$ cat src/rtl/exec_pkg.sv
// Shared types for the execute stage: ALU opcodes, condition codes and the NZCV flag record.
package exec_pkg;

  localparam int LANE_W = 8;

  typedef enum logic [3:0] {
    ALU_AND = 4'h0,
    ALU_ADD = 4'h1,
    ALU_SUB = 4'h2,
    ALU_ORR = 4'h3,
    ALU_EOR = 4'h4,
    ALU_LSL = 4'h5,
    ALU_LSR = 4'h6,
    ALU_ASR = 4'h7,
    ALU_SLT = 4'h8,
    ALU_MOV = 4'h9,
    ALU_MVN = 4'hA,
    ALU_BIC = 4'hB,
    ALU_RSB = 4'hC
  } alu_op_e;

  typedef enum logic [2:0] {
    COND_AL = 3'd0,
    COND_EQ = 3'd1,
    COND_NE = 3'd2,
    COND_GE = 3'd3,
    COND_LT = 3'd4,
    COND_GT = 3'd5,
    COND_LE = 3'd6,
    COND_CS = 3'd7
  } cond_e;

  typedef struct packed {
    logic n;
    logic z;
    logic c;
    logic v;
  } flags_t;

endpackage

$ cat src/rtl/exec_pau.sv
// Packed-pixel unit: independent unsigned saturating add/sub on each 8-bit lane.
module exec_pau
  import exec_pkg::*;
#(
  parameter int WIDTH = 32
) (
  input  logic             i_sub,
  input  logic [WIDTH-1:0] i_a,
  input  logic [WIDTH-1:0] i_b,
  output logic [WIDTH-1:0] o_y
);

  localparam int LANES = WIDTH / LANE_W;

  for (genvar g = 0; g < LANES; g++) begin : g_lane
    logic [LANE_W-1:0] w_a;
    logic [LANE_W-1:0] w_b;
    logic [LANE_W:0]   w_sum;
    logic [LANE_W:0]   w_dif;

    assign w_a   = i_a[g*LANE_W +: LANE_W];
    assign w_b   = i_b[g*LANE_W +: LANE_W];
    assign w_sum = {1'b0, w_a} + {1'b0, w_b};
    assign w_dif = {1'b0, w_a} - {1'b0, w_b};

    // Bit LANE_W is the carry for add and the borrow for sub; either one means clamp.
    assign o_y[g*LANE_W +: LANE_W] =
      i_sub ? (w_dif[LANE_W] ? '0 : w_dif[LANE_W-1:0])
            : (w_sum[LANE_W] ? '1 : w_sum[LANE_W-1:0]);
  end

endmodule

$ cat src/rtl/execute_stage.sv
// EX stage: ALU/PAU result, registered NZCV flags, condition evaluation and enable gating.
module execute_stage
  import exec_pkg::*;
#(
  parameter int WIDTH = 32
) (
  input  logic             clk,
  input  logic             rst,
  input  logic             MemPWrite,
  input  logic             RegWrite,
  input  logic             MemWrite,
  input  logic             BranchInst,
  input  logic             ALUSrc,
  input  logic             FlagWrite,
  input  logic             PAUOp,
  input  logic             IOFlag,
  input  logic             ResultSrc,
  input  logic [1:0]       MemToReg,
  input  logic [3:0]       ALUControl,
  input  logic [2:0]       CondFlag,
  input  logic [WIDTH-1:0] Ra,
  input  logic [WIDTH-1:0] Rb,
  input  logic [3:0]       Rd,
  input  logic [WIDTH-1:0] ExtIm,
  output logic             PCSrc,
  output logic             RegWriteOut,
  output logic             MemWriteOut,
  output logic             MemPWriteOut,
  output logic             IOFlagOut,
  output logic [1:0]       MemToRegOut,
  output logic [WIDTH-1:0] ALUResult,
  output logic [WIDTH-1:0] WriteData,
  output logic [3:0]       RdOut
);

  localparam int SHW = $clog2(WIDTH);
  localparam logic [WIDTH:0] ONE = {{WIDTH{1'b0}}, 1'b1};

  flags_t           r_flags;
  flags_t           w_flags_nxt;
  logic [WIDTH-1:0] w_b;
  logic [SHW-1:0]   w_shamt;
  logic [WIDTH:0]   w_add;
  logic [WIDTH:0]   w_sub;
  logic [WIDTH:0]   w_rsb;
  logic [WIDTH-1:0] w_alu;
  logic [WIDTH-1:0] w_pau;
  logic             w_alu_c;
  logic             w_alu_v;
  logic             w_cond_ex;

  assign w_b     = ALUSrc ? ExtIm : Rb;
  assign w_shamt = w_b[SHW-1:0];
  // Subtractions are done as add-with-inverted-operand so the carry-out is the no-borrow flag.
  assign w_add   = {1'b0, Ra} + {1'b0, w_b};
  assign w_sub   = {1'b0, Ra} + {1'b0, ~w_b} + ONE;
  assign w_rsb   = {1'b0, w_b} + {1'b0, ~Ra} + ONE;

  always_comb begin
    w_alu   = '0;
    w_alu_c = 1'b0;
    w_alu_v = 1'b0;
    case (alu_op_e'(ALUControl))
      ALU_AND: w_alu = Ra & w_b;
      ALU_ADD: begin
        w_alu   = w_add[WIDTH-1:0];
        w_alu_c = w_add[WIDTH];
        w_alu_v = (Ra[WIDTH-1] == w_b[WIDTH-1]) && (w_add[WIDTH-1] != Ra[WIDTH-1]);
      end
      ALU_SUB: begin
        w_alu   = w_sub[WIDTH-1:0];
        w_alu_c = w_sub[WIDTH];
        w_alu_v = (Ra[WIDTH-1] != w_b[WIDTH-1]) && (w_sub[WIDTH-1] != Ra[WIDTH-1]);
      end
      ALU_ORR: w_alu = Ra | w_b;
      ALU_EOR: w_alu = Ra ^ w_b;
      ALU_LSL: w_alu = Ra << w_shamt;
      ALU_LSR: w_alu = Ra >> w_shamt;
      ALU_ASR: w_alu = $signed(Ra) >>> w_shamt;
      ALU_SLT: w_alu = {{(WIDTH-1){1'b0}}, ($signed(Ra) < $signed(w_b))};
      ALU_MOV: w_alu = w_b;
      ALU_MVN: w_alu = ~w_b;
      ALU_BIC: w_alu = Ra & ~w_b;
      ALU_RSB: begin
        w_alu   = w_rsb[WIDTH-1:0];
        w_alu_c = w_rsb[WIDTH];
        w_alu_v = (w_b[WIDTH-1] != Ra[WIDTH-1]) && (w_rsb[WIDTH-1] != w_b[WIDTH-1]);
      end
      default: w_alu = '0;
    endcase
  end

  exec_pau #(.WIDTH(WIDTH)) u_pau (
    .i_sub (PAUOp),
    .i_a   (Ra),
    .i_b   (w_b),
    .o_y   (w_pau)
  );

  assign ALUResult = ResultSrc ? w_pau : w_alu;

  always_comb begin
    w_flags_nxt.n = ALUResult[WIDTH-1];
    w_flags_nxt.z = (ALUResult == '0);
    w_flags_nxt.c = ResultSrc ? 1'b0 : w_alu_c;
    w_flags_nxt.v = ResultSrc ? 1'b0 : w_alu_v;
  end

  // Condition looks only at flags left by earlier instructions.
  always_comb begin
    w_cond_ex = 1'b1;
    case (cond_e'(CondFlag))
      COND_AL: w_cond_ex = 1'b1;
      COND_EQ: w_cond_ex = r_flags.z;
      COND_NE: w_cond_ex = !r_flags.z;
      COND_GE: w_cond_ex = (r_flags.n == r_flags.v);
      COND_LT: w_cond_ex = (r_flags.n != r_flags.v);
      COND_GT: w_cond_ex = !r_flags.z && (r_flags.n == r_flags.v);
      COND_LE: w_cond_ex = r_flags.z || (r_flags.n != r_flags.v);
      COND_CS: w_cond_ex = r_flags.c;
      default: w_cond_ex = 1'b1;
    endcase
  end

  always_ff @(posedge clk) begin
    if (rst) begin
      r_flags <= '0;
    end else if (FlagWrite && w_cond_ex) begin
      r_flags <= w_flags_nxt;
    end
  end

  assign PCSrc        = BranchInst & w_cond_ex;
  assign RegWriteOut  = RegWrite & w_cond_ex;
  assign MemWriteOut  = MemWrite & w_cond_ex;
  assign MemPWriteOut = MemPWrite & w_cond_ex;
  assign IOFlagOut    = IOFlag & w_cond_ex;
  assign MemToRegOut  = MemToReg;
  assign WriteData    = Rb;
  assign RdOut        = Rd;

endmodule

$ cat config.mk
export PLATFORM = asap7
export DESIGN_NAME = execute_stage
export DESIGN_NICKNAME = d
export VERILOG_FILES = /design/src/rtl/exec_pkg.sv /design/src/rtl/exec_pau.sv /design/src/rtl/execute_stage.sv
export SDC_FILE = /design/constraint.sdc
export NUM_CORES = 1
export LEC_CHECK = 0
export BUFFER_PORTS_ARGS = -buffer_cell BUFx2_ASAP7_75t_R
export CAP_MARGIN = 25
export CORE_MARGIN = 3
export CORE_UTILIZATION = 56
export CORNER = TC
export CTS_BUF_LIST = BUFx16f_ASAP7_75t_R
export CTS_CLUSTER_SIZE = 10
export DETAILED_ROUTE_END_ITERATION = 10
export PLACE_DENSITY = 0.92
export RECOVER_POWER = 100
export SETUP_SLACK_MARGIN = 40.0
export SYNTH_ARGS = -nofsm -noshare
export SYNTH_HDL_FRONTEND = slang
export SYNTH_SLANG_ARGS = --single-unit
export TNS_END_PERCENT = 100
$ cat constraint.sdc
# times in ps, capacitances in fF
create_clock -name clk -period 600 [get_ports clk]
set_input_delay 0 -clock clk [delete_from_list [all_inputs] [get_ports clk]]
set_output_delay 0 -clock clk [all_outputs]
set_load 5 [all_outputs]
Yosys cells after proc, flatten, opt, wreduce, memory -nomap -nowiden --
Index checks and enable logic that the tools add are counted.
Word-level totals: bits in registers 4, latch bits 0, bits in writable memories 0, bits in read-only memories 0, input port bits 120, output and inout port bits 75, memories 0
Operators by class: $add $sub $neg 13, multiply operators 0, div/mod/pow operators 0, $lt $le $gt $ge 1, eq/ne operators 27, shift-type cells 3, mux-type cells 20, bitwise operators 11, reduce and logical (&&, ||, !) cells 10
Operators by type and width (count):
- case mux 32 bit (13 select lines) | 1
- adder 32 x 32 -> 33 bit | 3
- two-way mux 8 bit | 12
- adder 33 x 1 -> 33 bit, second input constant | 2
- AND 32 bit | 2
- two-way mux 32 bit | 2
- NOT 32 bit | 2
- adder 8 x 8 -> 9 bit | 4
- subtractor 8 x 8 -> 9 bit | 4
- zero test 32 bit | 1
- less-than comparator 32 bit | 1
- bitwise OR 32 bit | 1
- left shift 32 x 5 -> 32 bit | 1
- right shift 32 x 5 -> 32 bit | 1
- >>> shifter 32 x 5 -> 32 bit | 1
- bitwise XOR 32 bit | 1
- == test 4 bit, second input constant | 5
- == test 4 x 3 -> 1 bit, second input constant | 4
- == test 3 bit, second input constant | 4
- == test 4 x 2 -> 1 bit, second input constant | 2
- case mux 1 bit (8 select lines) | 1
- == test 3 x 2 -> 1 bit, second input constant | 2
- != test 1 bit | 6
- case mux 1 bit (3 select lines) | 2
- 10 further kinds | 20

Longest topological paths before layout --
Gate-level depths: netlist (run 1).
word-level depth 8, gate-level depth with buffers 21

Hierarchy --
From an unflattened synthesis (run 1), not the netlist that was laid out.
Unflattened totals: cell total of the unflattened synthesis 2600, area total of the unflattened synthesis 281.861 µm²
Modules (own cells, without submodules):
- execute_stage | times used 1, cells each 2123, area each 229.373 µm²
- exec_pau | times used 1, cells each 477, area each 52.488 µm²

Least setup slack after synthesis (run 1) --
Ideal clock, no wire load.
kind input -> register, from input port ALUSrc, to register r_flags[2] (netlist name), setup time 20.3 ps, arrival 604.9 ps, data required time 579.7 ps, slack -25.2 ps, stages on the path 21, cell sequence BUFx6f BUFx12f OA21x2 BUFx6f INVx3 BUFx3 BUFx3 BUFx3 FAx1 MAJx2 MAJx2 AO221x1 BUFx2 AND2x2 AOI22x1 AO32x1 AND4x1 AND5x1 AND5x1 AND5x1 AO32x2
On the way: word-level cells in the longest chain between the ends 7, elaborated cells on any way between the ends 38
Ends and longest elaborated chain:
- start: declaration | RTL line execute_stage.sv:13 | input logic ALUSrc,
- two-way mux 32 bit (*) | RTL line execute_stage.sv:52 | assign w_b = ALUSrc ? ExtIm : Rb;
- NOT 32 bit | RTL line execute_stage.sv:56, execute_stage.sv:82, execute_stage.sv:83
- adder 32 x 32 -> 33 bit | RTL line execute_stage.sv:56 | assign w_sub = {1'b0, Ra} + {1'b0, ~w_b} + ONE;
- adder 33 x 1 -> 33 bit | RTL line execute_stage.sv:56
- case mux 32 bit (13 select lines) | RTL line execute_stage.sv:63 | case (alu_op_e'(ALUControl))
- two-way mux 32 bit (*) | RTL line execute_stage.sv:100 | assign ALUResult = ResultSrc ? w_pau : w_alu;
- zero test 32 bit (*) | RTL line execute_stage.sv:104 | w_flags_nxt.z = (ALUResult == '0);
- end signal: assignment | RTL line execute_stage.sv:129 | r_flags <= w_flags_nxt;
- end: declaration | RTL line execute_stage.sv:39 | flags_t r_flags;
Every way passes the cells marked *; elsewhere a longest branch is shown, timed or not. A chain may end at the register's enable or synchronous reset.

Final worst setup path (run 1) --
Same ends and word-level chain as after synthesis.

==> metrics.txt, run 1 <==
status=complete, no violations; area added between synthesis and finish=3.97%; Cells after DPL=2,479; startpoint type of the worst setup path=primary input; vias in the first global route=22,000; layout filler cell count=2,004; synth unique cells=51; via/cell ratio=10.5; count of final hold-check violations=0; violation count after the first detailed-routing iteration=1,085; area post-placement=253 sq um; count of warnings emitted by yosys=1; TritonCTS Sinks=4; uppermost metal layer occupied by signal nets=M7; wire length on M3=3.95 mm; type of the tightest min-delay check=primary input to output pin; CTS tree=done; top library cells by usage in the layout, fill and taps aside=AO21x1_ASAP7_75t_R (288), AND2x2_ASAP7_75t_R (206), BUFx2_ASAP7_75t_R (187); M2 Wirelength=2.14 mm; Finished Cell Area=255 sq um; Routed WL per cell=3.66 microns; CTS Root Cell=BUFx16f_ASAP7_75t_R; Pleak=204 nW; total of flip-flops plus latches after synthesis=4; leading registers by flop count=r_flags x4; nature of the critical path endpoint=flop; Mean Syn Cell Area=0.107 sq um; Max FO, Critical Path=23; async set-reset flop share out of synthesis=0; area enclosed by the die boundary=725 sq um; maximum number of pins on one net before global-route repair=55; area of the mapped netlist=245 sq um; Critical R2R Launch=r_flags[2]; Setup-failing EPs final=0; detailed-placement wirelength estimate=7.42 mm; sequential cell area in the final layout=1.17 sq um; Worst Path Arrival=592 ps; Via Count=26,100; total routing usage reported by global routing=0.139; CTS clock-pin slew for the worst setup and hold paths=6 ps; gate count after technology mapping=2,291; total power per unit cell area=3240 nW/um^2; sequential area share after synthesis=0.00476; CTS HTree Levels=1; DR WL M4=2.09 mm; post-layout instance count excluding filler cells=2,492; unrepaired setup endpoints after global routing=true; Worst Skew=0.851 ps; clock insertion delay at the later pin of the skew report=34 ps; leading register cell type out of synthesis=DFFHQNx1_ASAP7_75t_R; maximum resistive drop on vdd=0.00235 V; net count after synthesis=2,419; shortest period the worst path allows=573 ps; number of flip-flops in the largest register=4; beginning of the worst hold path=MemToReg[0]; required time of the worst setup path=619 ps; DRC Markers=0; TritonRoute pass-1 iters=5; number of buffer cells added on primary ports=182; fraction of the cycle the final worst path needs=0.955; first-pass GRT wire length=13.0 mm; overflow left after global routing=0; maximum operating frequency=1750 MHz; total CTS buffers=3; residual antenna-violating net count after detailed routing=0; proportion of layout cells with a drive suffix above 1=0.494; max-slew violation count=0; worst-case headroom to the max-slew limit=0.473; I/O pins=195; worst setup path category=primary input to flop; placer congestion estimate=0.768; critical path startpoint=ALUSrc; max capacitance violation total=0; Final Power=0.826 mW; Worst Hold Margin=0.102 ps; row count=76; die span in y=26.9 microns; buffer levels on the longest clock path=2; net count reported at finish=2,470; antenna diode count=0; Core Footprint=429 sq um; initial cell density of the core=0.572; slew at the pin closest to its max-slew limit=169 ps; summed negative setup slack over all endpoints=0 ps; most common library cell in the layout ignoring fill and taps=AO21x1_ASAP7_75t_R; Most flops, register=r_flags; area occupied by multi-input gates=220 sq um; total wirelength of the detailed-routed design=9.12 mm; horizontal die dimension=26.9 microns
## report_power, final
group	switching, mW	internal (mW)	leakage, nW
sequential	0.000208	0.00845	0.882
clock	0.00653	0.0343	1.53
combinational	0.430	0.346	202
## logic make-up after synthesis
kind of cell	synth area share
xor+xnor	0.106
buf+inv	0.0977
flops	0.00476
fa+ha+maj	0.0543
compound gates	0.479
simple gates	0.258
## final timing paths
check                    to  slack, ps  depth (start not counted)
max              r_flags[2]         27                         15
min          MemToRegOut[0]        0.1                          0
max reg2reg      r_flags[2]        154                         11
min reg2reg      r_flags[1]         69                          2
## metrics by stage
| step | utilization | worst slack [ps] |
|---|---|---|
| floorplan | - | 41.1 |
| global placement | 0.590 | 25.9 |
| detailed placement | 0.590 | 16.5 |
| CTS | 0.593 | 57.1 |
| global route | 0.594 | 22.1 |
| finish | 0.594 | 27.2 |
## what timing repair did
item,CTS,global route
hold buffers,2,0
setup buffers,0,7
endpoints found under the setup margin,0,2
resized for setup,0,3
hold endpoints to repair,2,0
## worst max-delay path, stage by stage
cell and delay (ps):
BUFx4_ASAP7_75t_R 39, BUFx3_ASAP7_75t_R 40, OAI21x1_ASAP7_75t_R 35, BUFx2_ASAP7_75t_R 61, AO21x2_ASAP7_75t_R 47, AO22x1_ASAP7_75t_R 37
AO221x1_ASAP7_75t_R 41, AO221x1_ASAP7_75t_R 39, OAI22x1_ASAP7_75t_R 21, AND4x1_ASAP7_75t_R 34, AO32x1_ASAP7_75t_R 29, AND5x1_ASAP7_75t_R 45
AND5x1_ASAP7_75t_R 44, AND5x1_ASAP7_75t_R 43, AO32x2_ASAP7_75t_R 28
## routing by layer
layer	vias to the layer above	GRT usage
M5	68	0.0664
M4	807	0.0784
M2	12800	0.267
M6	18	0.000825
M3	3829	0.265
M7	-	0.00191
M1	8621	-
## layout make-up
cell class,count,share of cell area
multi-input cells,1927,0.865
clock buffers,3,0.00378
well taps,152,0.0174
repair buffers,271,0.0860
flip-flops and latches,4,0.00458
inverters,135,0.0236
## synthesized netlist by cell type, types with 6 or more instances
library cell | count | area [sq um]
AND2x2_ASAP7_75t_R | 207 | 18.1
AND3x1_ASAP7_75t_R | 79 | 6.91
AND4x1_ASAP7_75t_R | 42 | 4.29
AND5x1_ASAP7_75t_R | 6 | 0.700
AO211x2_ASAP7_75t_R | 32 | 7.46
AO21x1_ASAP7_75t_R | 288 | 25.2
AO221x1_ASAP7_75t_R | 78 | 11.4
AO22x1_ASAP7_75t_R | 23 | 3.02
AO31x2_ASAP7_75t_R | 19 | 4.43
AO32x1_ASAP7_75t_R | 36 | 4.20
AOI211x1_ASAP7_75t_R | 18 | 3.15
AOI21x1_ASAP7_75t_R | 52 | 6.07
AOI221x1_ASAP7_75t_R | 18 | 3.67
AOI22x1_ASAP7_75t_R | 22 | 3.21
BUFx2_ASAP7_75t_R | 191 | 13.9
BUFx3_ASAP7_75t_R | 22 | 1.92
BUFx6f_ASAP7_75t_R | 6 | 0.875
FAx1_ASAP7_75t_R | 8 | 1.63
INVx1_ASAP7_75t_R | 132 | 5.77
MAJx2_ASAP7_75t_R | 89 | 11.7
NAND2x1_ASAP7_75t_R | 141 | 12.3
NOR2x1_ASAP7_75t_R | 41 | 3.59
OA211x2_ASAP7_75t_R | 148 | 17.3
OA21x2_ASAP7_75t_R | 121 | 12.3
OA22x2_ASAP7_75t_R | 26 | 3.79
OAI21x1_ASAP7_75t_R | 53 | 6.18
OAI22x1_ASAP7_75t_R | 16 | 2.33
OR2x2_ASAP7_75t_R | 53 | 4.64
OR3x1_ASAP7_75t_R | 67 | 5.86
OR4x1_ASAP7_75t_R | 45 | 4.59
OR5x1_ASAP7_75t_R | 7 | 0.816
XNOR2x2_ASAP7_75t_R | 153 | 24.5
Note: power is estimated with default switching activity, not from simulation.
==> run 2, diff against run 1 <==
- SETUP_SLACK_MARGIN: 40.0 -> not set
==> metrics.txt, run 2 (synthesized netlist as in run 1, its figures left out) <==
number of buffer cells added on primary ports=182 (unchanged); most common library cell in the layout ignoring fill and taps=AO21x1_ASAP7_75t_R; worst setup path category=primary input to flop; crit path capture=r_flags[2]; horizontal die dimension=26.9 microns (unchanged); max capacitance violation total=0 (unchanged); type of the tightest min-delay check=primary input to output pin; residual antenna-violating net count after detailed routing=0 (unchanged); worst-case headroom to the max-slew limit=0.492 (+0.0190); area enclosed by the die boundary=725 sq um (unchanged); CTS HTree Levels=1 (unchanged); buffer levels on the longest clock path=2 (unchanged); summed negative setup slack over all endpoints=0 ps (unchanged); maximum number of pins on one net before global-route repair=87 (+58%); Most flops, register=r_flags; top library cells by usage in the layout, fill and taps aside=AO21x1_ASAP7_75t_R (287), AND2x2_ASAP7_75t_R (207), BUFx2_ASAP7_75t_R (189); die span in y=26.9 microns (unchanged); Reg2Reg Capture Point=r_flags[2]; required time of the worst setup path=619 ps (about the same); Critical R2R Launch=r_flags[2]; Worst R2R Path Depth=11 (unchanged); Setup-failing EPs final=0 (unchanged); DR WL M4=2.03 mm (-3.2%); clock insertion delay at the later pin of the skew report=34 ps (about the same); Worst Path Arrival=598 ps (+6 ps); nature of the critical path endpoint=flop; Pleak=204 nW (-0.31%); area added between synthesis and finish=3.73%; total routing usage reported by global routing=0.137 (-0.00148); wire length on M3=3.99 mm (+0.99%); shortest period the worst path allows=579 ps (+6.30 ps); antenna diode count=0 (unchanged); placer congestion estimate=0.742 (-3.4%); Final Power=0.820 mW (-0.67%); CTS tree=done; violation count after the first detailed-routing iteration=1,111 (+2.4%); overflow left after global routing=0 (unchanged); CTS clock-pin slew for the worst setup and hold paths=6 ps (about the same); DRC Markers=0 (unchanged); detailed-placement wirelength estimate=7.41 mm (-0.19%); vias in the first global route=22,000 (-0.091%); Worst Skew=0.918 ps (+0.0672 ps); count of final hold-check violations=0 (unchanged); I/O pins=195 (unchanged); leading registers by flop count=r_flags x4; row count=76 (unchanged); CTS Root Cell=BUFx16f_ASAP7_75t_R; startpoint type of the worst setup path=primary input; proportion of layout cells with a drive suffix above 1=0.492 (-0.00151); TritonCTS Sinks=4 (unchanged); M2 Wirelength=2.11 mm (-1.4%); Max FO, Critical Path=86 (+270%); fraction of the cycle the final worst path needs=0.965 (+0.0105); post-CTS setup buffer count=0 (unchanged); number of flip-flops in the largest register=4 (unchanged); slew at the pin closest to its max-slew limit=162 ps (-6.09 ps); total CTS buffers=3 (unchanged); net count reported at finish=2,465 (-0.20%); total power per unit cell area=3230 nW/um^2 (-0.44%); max-slew violation count=0 (unchanged); via/cell ratio=10.4 (-0.79%); critical path startpoint=ALUSrc; maximum resistive drop on vdd=0.00255 V (+8.8%); maximum operating frequency=1730 MHz (-1.1%); beginning of the worst hold path=Rd[3]; reg-to-reg slack, setup=148 ps (-6 ps); Via Count=25,800 (-0.98%); first-pass GRT wire length=12.8 mm (-1.2%); total wirelength of the detailed-routed design=9.00 mm (-1.2%); status=complete, no violations; unrepaired setup endpoints after global routing=false; Core Footprint=429 sq um (unchanged); initial cell density of the core=0.572 (unchanged); Routed WL per cell=3.62 microns (-1.0%); TritonRoute pass-1 iters=4 (-1)
## run 2: changes by cell type in the layout (fill, tap and decap cells not counted), sizes merged
cell	previous run	this run
XNOR2	158	157
BUF	274	270
## run 2: layout make-up
type,instances,area [sq um]
clock buffers,3,0.962
fillers,1979,175
inverters,135,5.95
multi-input cells,1926,220
flip-flops and latches,4,1.17
well taps,152,4.43
repair buffers,267,21.7
## run 2: worst max-delay path, stage by stage
cell	delay (ps)
BUFx4_ASAP7_75t_R	34
BUFx10_ASAP7_75t_R	38
OAI21x1_ASAP7_75t_R	24
BUFx24_ASAP7_75t_R	39
BUFx2_ASAP7_75t_R	56
AOI21x1_ASAP7_75t_R	28
AO22x1_ASAP7_75t_R	42
OAI21x1_ASAP7_75t_R	20
OA211x2_ASAP7_75t_R	48
OR4x1_ASAP7_75t_R	37
OA21x2_ASAP7_75t_R	22
AOI221x1_ASAP7_75t_R	20
AND4x1_ASAP7_75t_R	35
AND5x1_ASAP7_75t_R	49
AND5x1_ASAP7_75t_R	44
AO32x2_ASAP7_75t_R	28
## run 2: worst min-delay path by stage
stage	end	cells after the start
after detailed placement	RdOut[0]	0
final	RdOut[3]	0
after CTS	RdOut[0]	0
after global routing	RdOut[1]	0
after global placement	RdOut[0]	0
after floorplan	r_flags[0]	1
## run 2: stage by stage
stage / cell area, sq um / hold slack [ps] / setup WS, ps / std cells / util
2_1_floorplan: 245 / -5.29 / 0.956 / 2291 / -
3_3_place_gp: 253 / 0.103 / 23.1 / 2482 / 0.591
4_1_cts: 254 / 0.103 / 54.5 / 2487 / 0.593
3_5_place_dp: 253 / 0.103 / 15.1 / 2482 / 0.591
6_report: 254 / 0.103 / 20.9 / 2487 / 0.593
5_1_grt: 254 / 0.124 / 18.6 / 2487 / 0.593
## run 2: repair_timing
item                      CTS  global route
hold buffers                2             0
gates resized for setup     0             0
hold endpoints to repair    2             0
## run 2: report_power, final
group / switching (mW) / internal [mW]
sequential: 0.000203 / 0.00845
clock: 0.00642 / 0.0343
combinational: 0.426 / 0.345
## run 2: layer usage
layer  global-route usage  share of wire  vias up
M1                      -              -     8612
M5                 0.0682          0.093       58
M6               0.000907         0.0041       10
M2                  0.260           0.23    12700
M3                  0.267           0.44     3681
M4                 0.0755           0.23      764
M7               0.000383        0.00044        -
